$ cat src/rtl/cache_refill_ctrl.sv
// Miss-side controller for a direct-mapped data cache: owns the tag/valid/dirty arrays,
// writes back dirty victims, fetches the missing block and refills the data array.
module cache_refill_ctrl #(
  parameter int TAG_W   = 3,
  parameter int INDEX_W = 3,
  parameter int BLOCK_W = 32
) (
  input  logic                     clock,
  input  logic                     reset,
  input  logic [INDEX_W-1:0]       lookup_index,
  output logic [TAG_W-1:0]         lookup_tag,
  output logic                     lookup_valid,
  output logic                     lookup_dirty,
  input  logic                     set_dirty,
  input  logic [INDEX_W-1:0]       set_dirty_idx,
  input  logic                     miss_req,
  input  logic [INDEX_W-1:0]       miss_index,
  input  logic [TAG_W-1:0]         miss_tag,
  input  logic [BLOCK_W-1:0]       victim_data,
  output logic                     busywait,
  output logic                     fill_we,
  output logic [INDEX_W-1:0]       fill_index,
  output logic [BLOCK_W-1:0]       fill_data,
  output logic                     mem_read,
  output logic                     mem_write,
  output logic [TAG_W+INDEX_W-1:0] mem_address,
  output logic [BLOCK_W-1:0]       mem_writedata,
  input  logic [BLOCK_W-1:0]       mem_readdata,
  input  logic                     mem_busywait
);

  localparam int LINES = 2 ** INDEX_W;

  typedef enum logic [1:0] {IDLE, WRITEBACK, FETCH, UPDATE} state_t;

  state_t               state_q, state_d;
  logic [INDEX_W-1:0]   idx_q, idx_d;
  logic [TAG_W-1:0]     miss_tag_q, miss_tag_d;
  logic [TAG_W-1:0]     victim_tag_q, victim_tag_d;
  logic [BLOCK_W-1:0]   victim_data_q, victim_data_d;
  logic [BLOCK_W-1:0]   block_q, block_d;
  logic                 seen_busy_q, seen_busy_d;
  logic [TAG_W-1:0]     tag_q [LINES];
  logic [TAG_W-1:0]     tag_d [LINES];
  logic [LINES-1:0]     valid_q, valid_d;
  logic [LINES-1:0]     dirty_q, dirty_d;
  logic                 mem_done;

  assign lookup_tag   = tag_q[lookup_index];
  assign lookup_valid = valid_q[lookup_index];
  assign lookup_dirty = dirty_q[lookup_index];

  // A transfer only completes once memory has shown busy at least once, so a
  // memory that raises busywait a cycle late cannot cause a premature exit.
  always_comb begin
    state_d       = state_q;
    idx_d         = idx_q;
    miss_tag_d    = miss_tag_q;
    victim_tag_d  = victim_tag_q;
    victim_data_d = victim_data_q;
    block_d       = block_q;
    seen_busy_d   = seen_busy_q;
    busywait      = 1'b0;
    fill_we       = 1'b0;
    fill_index    = '0;
    fill_data     = '0;
    mem_read      = 1'b0;
    mem_write     = 1'b0;
    mem_address   = '0;
    mem_writedata = '0;
    mem_done      = !mem_busywait && seen_busy_q;

    case (state_q)
      IDLE: begin
        busywait = miss_req;
        if (miss_req) begin
          idx_d      = miss_index;
          miss_tag_d = miss_tag;
          if (valid_q[miss_index] && dirty_q[miss_index]) begin
            victim_tag_d  = tag_q[miss_index];
            victim_data_d = victim_data;
            state_d       = WRITEBACK;
          end else begin
            state_d = FETCH;
          end
        end
      end
      WRITEBACK: begin
        busywait      = 1'b1;
        mem_write     = 1'b1;
        mem_address   = {victim_tag_q, idx_q};
        mem_writedata = victim_data_q;
        if (mem_done) begin
          state_d     = FETCH;
          seen_busy_d = 1'b0;
        end else if (mem_busywait) begin
          seen_busy_d = 1'b1;
        end
      end
      FETCH: begin
        busywait    = 1'b1;
        mem_read    = 1'b1;
        mem_address = {miss_tag_q, idx_q};
        if (mem_done) begin
          state_d     = UPDATE;
          seen_busy_d = 1'b0;
          block_d     = mem_readdata;
        end else if (mem_busywait) begin
          seen_busy_d = 1'b1;
        end
      end
      UPDATE: begin
        busywait   = 1'b1;
        fill_we    = 1'b1;
        fill_index = idx_q;
        fill_data  = block_q;
        state_d    = IDLE;
      end
      default: state_d = IDLE;
    endcase
  end

  // A miss to the same line in the same cycle takes priority over set_dirty.
  always_comb begin
    tag_d   = tag_q;
    valid_d = valid_q;
    dirty_d = dirty_q;
    if (state_q == UPDATE) begin
      tag_d[idx_q]   = miss_tag_q;
      valid_d[idx_q] = 1'b1;
      dirty_d[idx_q] = 1'b0;
    end else if (state_q == IDLE && set_dirty && valid_q[set_dirty_idx] &&
                 !(miss_req && miss_index == set_dirty_idx)) begin
      dirty_d[set_dirty_idx] = 1'b1;
    end
  end

  always_ff @(posedge clock) begin
    if (!reset) begin
      state_q       <= IDLE;
      idx_q         <= '0;
      miss_tag_q    <= '0;
      victim_tag_q  <= '0;
      victim_data_q <= '0;
      block_q       <= '0;
      seen_busy_q   <= 1'b0;
      valid_q       <= '0;
      dirty_q       <= '0;
      for (int i = 0; i < LINES; i++) begin
        tag_q[i] <= '0;
      end
    end else begin
      state_q       <= state_d;
      idx_q         <= idx_d;
      miss_tag_q    <= miss_tag_d;
      victim_tag_q  <= victim_tag_d;
      victim_data_q <= victim_data_d;
      block_q       <= block_d;
      seen_busy_q   <= seen_busy_d;
      valid_q       <= valid_d;
      dirty_q       <= dirty_d;
      for (int i = 0; i < LINES; i++) begin
        tag_q[i] <= tag_d[i];
      end
    end
  end

endmodule

$ cat config.mk
export PLATFORM = asap7
export DESIGN_NAME = cache_refill_ctrl
export DESIGN_NICKNAME = d
export VERILOG_FILES = /design/src/rtl/cache_refill_ctrl.sv
export SDC_FILE = /design/constraint.sdc
export NUM_CORES = 1
export LEC_CHECK = 0
export BUFFER_PORTS_ARGS = -buffer_cell BUFx2_ASAP7_75t_R
export CELL_PAD_IN_SITES_DETAIL_PLACEMENT = 0
export CELL_PAD_IN_SITES_GLOBAL_PLACEMENT = 2
export CORE_MARGIN = 1.5
export CORE_UTILIZATION = 31
export CORNER = BC
export CTS_BUF_LIST = BUFx8_ASAP7_75t_R BUFx16f_ASAP7_75t_R
export CTS_CLUSTER_DIAMETER = 50
export DETAILED_ROUTE_END_ITERATION = 10
export PLACE_DENSITY = 0.78
export SYNTH_ARGS = -nofsm -noshare
export SYNTH_HDL_FRONTEND = slang
export SYNTH_SLANG_ARGS = --single-unit
export TNS_END_PERCENT = 100
$ cat constraint.sdc
# times in ps, capacitances in fF
create_clock -name clock -period 480 [get_ports clock]
set_input_delay 72 -clock clock [delete_from_list [all_inputs] [get_ports clock]]
set_output_delay 72 -clock clock [all_outputs]
set_load 3 [all_outputs]
==> results.toml, run 1 <==
[cts]
clock-root-buffer = "BUFx8"
cts_made_buffers = 17
cts-htree-levels = 4
clock_sinks = 116
postCtsHoldBufs = 0
clock_path_buffers = 2
cts_tree = "built"
cts_resized = 0
postCtsSetupBuffers = 0
clk_pin_slew_ps = 11
insertion_delay_ps = 59

[yosys]
synth-seq-cells = 116
yosysTopAreaCell = "DFFHQNx1"
yosys.area_share.simple = 0.227
yosysTopAreaCellShare = 0.389
synth_adder_area_share = 0
synth_cell_type_count = 28
syn_area_per_cell_um2 = 0.123
ys.warnings.count = 1
synthTopCellsByArea = "DFFHQNx1, OA211x2, NAND2x1"
synth-compound-area-share = 0.273
netlist_area_um2 = 86.9
synth-xor-area-share = 0.00554
synth_comb_area_leader = "compound AO/OA/AOI/OAI gates"
yosysSeqAreaShare = 0.389
synthesis.nets = 787
postSynthCellCount = 706

[timing]
fin_skew_ps = 4.31
tightest_slew_ps = 244
fin_crit_ps = 368
fin_ws_ps = 112
hold_viol_final = 0
slew_viol_final = 0
relSlewSlack = 0.238
rsz0062_at_grt = "false"
hold_slack_ps = 32.5
setup_viol = 0
fin_crit_sh = 0.766
tns_ps = 0
max_freq_ghz = 2.72

[drt]
drtIter0Drc = 133
first_pass_iters = 4
m3_length_um = 1010
vias = 6807
drc = 0
via_per_inst = 7.08
m2_length_um = 991
wl_per_cell_um = 2.43
final_antenna_net_count = 0
wl_m4_um = 188
wl_um = 2330

[critical_path]
cp.required_ps = 408
critPathKind = "register to primary output"
worst_setup_path_start_kind = "register"
cp_max_fo = 24
arrival_ps = 296
cp-end-kind = "primary output"

[power_and_ir_drop]
combPwrFrac = 0.200
p_switching_uw = 397
total_power_mw = 1.31
leakagePower_nw = 68.7
p_clk_frac = 0.451
vdd_drop_max_v = 0.00631
seqPwrFrac = 0.348
intPower_uw = 912
swShare = 0.303
powerDensity_nw_per_um2 = 12500

[run_status]
outcome = "complete, no violations"

[placement]
gp_congestion = 0.536
dp_cells = 930
dpl_cell_area_um2 = 97.3
dp_slack_ps = 164
dp_hpwl_um = 1640
portBuffers = 162

[floorplanning]
die_x_um = 19.7
die-area_um2 = 390
start_util = 0.316
rows = 61
io_pins = 163
core_area_um2 = 275
die_h_um = 19.7

[final_layout]
drive_gt1_frac = 0.436
num-fill-cells = 1407
utilization = 0.381
syn2layout_area_growth_pct = 20.5
design_area_um2 = 105
final_cell_mix = "BUFx2, OA211x2, DFFHQNx1"
final_nets = 908
antenna_cells = 0
stdcell_count = 961
layout_commonest_cell = "BUFx2"

[global_route]
grt_max_degree = 65
globalRoutem4Util = 0.0241
grt_pass1_wl_um = 3480
gr-usage-m3 = 0.127
grtUsageTotal = 0.0713
overflow = 0
grt_pass1_vias = 6126
use_m2 = 0.170
top_usage_layer = "M2"

[hold_path]
hold_path_class = "input pin to register"

[job]
drv_cap = 0
-- flip-flops by register name, summed over array words and instances (netlist names) --
signal and flops:
valid_q 8, victim_data_q 32, idx_q 3, state_q 2
seen_busy_q 1, miss_tag_q 3, block_q 32, tag_q 24
victim_tag_q 3, dirty_q 8
-- critical path: stages (launching register included) --
cell and delay (ps):
DFFHQNx1 59, INVx1 64, NAND2x1 43, INVx1 25
AO22x1 23, BUFx2 18
-- cell families (layout without fill, tap and decap cells) --
kind of cell           count (synthesis)  after routing
AO/OA/AOI/OAI                        217            217
XOR/XNOR                               3              3
buffers and inverters                149            282
flip-flops                           116            116
AND/OR/NAND/NOR                      221            221
-- power by group through the flow --
| stage | registers (mW) | logic [mW] | clock network, mW |
|---|---|---|---|
| 2_1_floorplan | 0.451 | 0.235 | 0 |
| 3_3_place_gp | 0.467 | 0.264 | 0 |
| 3_5_place_dp | 0.467 | 0.263 | 0 |
| 4_1_cts | 0.456 | 0.264 | 0.595 |
| 5_1_grt | 0.458 | 0.278 | 0.608 |
| 6_report | 0.456 | 0.262 | 0.591 |
-- Yosys cell counts, drive strengths merged --
cell,number
NAND2,95
XOR2,3
OA21,17
AND5,1
AOI21,6
OR2,10
OR5,2
AO32,9
OR4,6
AOI22,1
AO21,51
INV,84
OR3,13
AOI211,1
BUF,65
AND2,5
NOR2,46
AND3,36
AO22,3
OA211,129
AND4,7
DFFHQN,116
-- per-layer routing --
metal  part of all wire  vias up
M7                    0        -
M6                    0        0
M5                0.060        0
M4                0.081      108
M3                 0.43      354
M2                 0.42     3671
M1                    -     2674
-- path summary, 6_finish.rpt --
kind	from	endpoint	slack, ps	cells past startpoint
min	mem_readdata[29]	block_q[29]$_SDFFE_PN0P_	33	2
max reg2reg	state_q[0]$_SDFFE_PN0P_	block_q[1]$_SDFFE_PN0P_	152	4
max	state_q[0]$_SDFFE_PN0P_	mem_address[5]	112	5
min reg2reg	valid_q[1]$_SDFFE_PN0P_	valid_q[1]$_SDFFE_PN0P_	39	1
-- area by class of cell --
class	count	area, µm²	share of cell area
Clock inverter	11	1.28	0.0123
Clock buffer	20	6.12	0.0585
Multi-Input combinational cell	441	43.9	0.419
Inverter	84	3.69	0.0352
Sequential cell	116	33.8	0.323
Tap cell	122	3.56	0.0340
Timing Repair Buffer	167	12.3	0.118
Power figures use the tool's default switching activity.
==> inputs of run 2 (changes only) <==
--- a/config.mk
+++ b/config.mk
@@ -5,6 +5,7 @@
 export SDC_FILE = /design/constraint.sdc
 export NUM_CORES = 1
 export LEC_CHECK = 0
+export ABC_AREA = 1
 export BUFFER_PORTS_ARGS = -buffer_cell BUFx2_ASAP7_75t_R
 export CELL_PAD_IN_SITES_DETAIL_PLACEMENT = 0
 export CELL_PAD_IN_SITES_GLOBAL_PLACEMENT = 2
@@ -14,7 +15,7 @@
 export CTS_BUF_LIST = BUFx8_ASAP7_75t_R BUFx16f_ASAP7_75t_R
 export CTS_CLUSTER_DIAMETER = 50
 export DETAILED_ROUTE_END_ITERATION = 10
-export PLACE_DENSITY = 0.78
+export PLACE_DENSITY = 0.79
 export SYNTH_ARGS = -nofsm -noshare
 export SYNTH_HDL_FRONTEND = slang
 export SYNTH_SLANG_ARGS = --single-unit
==> constraint.sdc (replaced) <==
# times in ps, capacitances in fF
create_clock -name clock -period 302 [get_ports clock]
set_input_delay 45.3 -clock clock [delete_from_list [all_inputs] [get_ports clock]]
set_output_delay 45.3 -clock clock [all_outputs]
set_load 3 [all_outputs]
==> results.toml, run 2 <==
[yosys]
ys.warnings.count = 1
synthArstFlopShare = 0
syn_area_per_cell_um2 = 0.123
synth-seq-cells = 116
netlist_area_um2 = 96.3
ys_top_cells_by_count = "DFFHQNx1, AO21x1, INVx1"
yosysTopAreaCellShare = 0.351
synth_most_common_cell = "DFFHQNx1"
postSynthCellCount = 780
yosysTopAreaCell = "DFFHQNx1"
synth_cell_type_count = 27
synthTopCellsByArea = "DFFHQNx1, AO21x1, NOR2x2"
synthFlopType = "DFFHQNx1"
yosysSeqAreaShare = 0.351
synthesis.nets = 861

[final_layout]
antenna_cells = 0
seq_area_um2 = 33.8
multiInputGateArea_um2 = 52.6
final_nets = 1019
final_cell_mix = "BUFx2, DFFHQNx1, AO21x1"
drive_gt1_frac = 0.413
syn2layout_area_growth_pct = 21.3
layout_commonest_cell = "BUFx2"
top_regs = "block_q x32, victim_data_q x32, tag_q x24"
utilization = 0.384
num-fill-cells = 1531

[timing]
fin_crit_ps = 281
hold_viol_final = 0
tightest_slew_ps = 147
fin_skew_ps = 5.72
slew_viol_final = 0
relSlewSlack = 0.541
fin_crit_sh = 0.929
max_freq_ghz = 3.56
fin_ws_ps = 21.3
rsz0062_at_grt = "false"
setup_viol = 0
tns_ps = 0

[global_route]
grtUsageTotal = 0.0647
overflow = 0
grt_pass1_wl_um = 3500
grt_pass1_vias = 6453
grt_max_degree = 57

[floorplanning]
io_pins = 163
rows = 64
start_util = 0.317
die_h_um = 20.6
die_x_um = 20.6
die-area_um2 = 425
core_area_um2 = 304

[drt]
wl_um = 2270
drc = 0
m3_length_um = 1020
final_antenna_net_count = 0
wl_m4_um = 167
m2_length_um = 949
first_pass_iters = 3
via_per_inst = 6.30
vias = 6795
drtIter0Drc = 66
wl_per_cell_um = 2.10

[cts]
clock_sinks = 116
cts_made_buffers = 17
cts-htree-levels = 4
cts_tree = "built"
postCtsSetupBuffers = 0
insertion_delay_ps = 59
clock_path_buffers = 2
clk_pin_slew_ps = 10
clock-root-buffer = "BUFx8"

[power_and_ir_drop]
powerDensity_nw_per_um2 = 19000
vdd_drop_max_v = 0.00690
leakagePower_nw = 72.7
total_power_mw = 2.22

[critical_path]
worst_setup_path_start_kind = "register"
cp.required_ps = 257
arrival_ps = 235
cp_max_fo = 30
critPathKind = "register to primary output"
cp-end-kind = "primary output"

[job]
drv_cap = 0

[placement]
dp_hpwl_um = 1720
gp_congestion = 0.545
portBuffers = 162
dp_slack_ps = 52.6

[hold_path]
hold_path_class = "input pin to register"

[run_status]
outcome = "complete, no violations"
[run 2: cell count changes in the layout (fill, tap and decap cells not counted), moves of 35 or more]
cell     delta
OA211x2    -90
NOR2x2     +65
AO21x1     +56
OAI21x1    +41
AOI21x1    +38
AND2x2     +35
[run 2: timing repair]
action                                  in CTS  in global routing
hold buffers                                10                  2
gates resized for setup                      0                  2
endpoints found under the setup margin       0                 18
hold endpoints to repair                    10                  2
[run 2: area by class of cell]
type,instances,area share
Clock buffer,21,0.0539
Clock inverter,11,0.00724
Inverter,107,0.0429
Multi-Input combinational cell,507,0.450
Sequential cell,116,0.290
Tap cell,128,0.0320
Timing Repair Buffer,189,0.124
[run 2: path summary, 6_finish.rpt]
| check | startpoint | end | slack [ps] | cells past startpoint |
|---|---|---|---|---|
| max reg2reg | state_q[1]$_SDFFE_PN0P_ | victim_data_q[8]$_SDFFE_PN0P_ | 61 | 6 |
| min reg2reg | tag_q[22]$_SDFFE_PN0P_ | tag_q[22]$_SDFFE_PN0P_ | 39 | 1 |
| max | state_q[1]$_SDFFE_PN0P_ | fill_data[26] | 21 | 4 |
| min | victim_data[17] | victim_data_q[17]$_SDFFE_PN0P_ | 2 | 3 |
[run 2: stage by stage]
step | cells | hold slack [ps] | instance area (µm²)
6_report | 1079 | 2.30 | 117
5_1_grt | 1079 | 0.0202 | 117
4_1_cts | 1077 | 0.0427 | 117
3_5_place_dp | 1035 | 38.7 | 109
3_3_place_gp | 1035 | 38.6 | 109
2_1_floorplan | 780 | 36.3 | 96.3
[run 2: kinds of logic (layout without fill, tap and decap cells)]
group / after synthesis / after routing / share of synthesized area
AO/OA/AOI/OAI: 246 / 246 / 0.265
AND/OR/NAND/NOR: 259 / 259 / 0.278
buffers and inverters: 157 / 328 / 0.103
flip-flops: 116 / 116 / 0.351
XOR/XNOR: 2 / 2 / 0.00333
[run 2: worst max-delay path, cell delays in order (launching register included)]
cell,delay (ps)
DFFHQNx1,59
NOR2x2,29
BUFx3,33
AND2x2,27
BUFx2,17
[run 2: per-layer routing]
| metal | up-vias | part of all wire | track usage |
|---|---|---|---|
| M6 | 0 | 0 | 0 |
| M7 | - | 0 | 0 |
| M4 | 106 | 0.074 | 0.0246 |
| M2 | 3584 | 0.42 | 0.147 |
| M3 | 289 | 0.45 | 0.119 |
| M1 | 2816 | - | - |
| M5 | 0 | 0.058 | 0.0273 |
[run 2: power breakdown]
part,leakage (nW),internal (mW),switching [mW],total [mW]
combinational,46.7,0.210,0.325,0.535
clock,6.91,0.611,0.313,0.924
sequential,19.1,0.691,0.0697,0.760
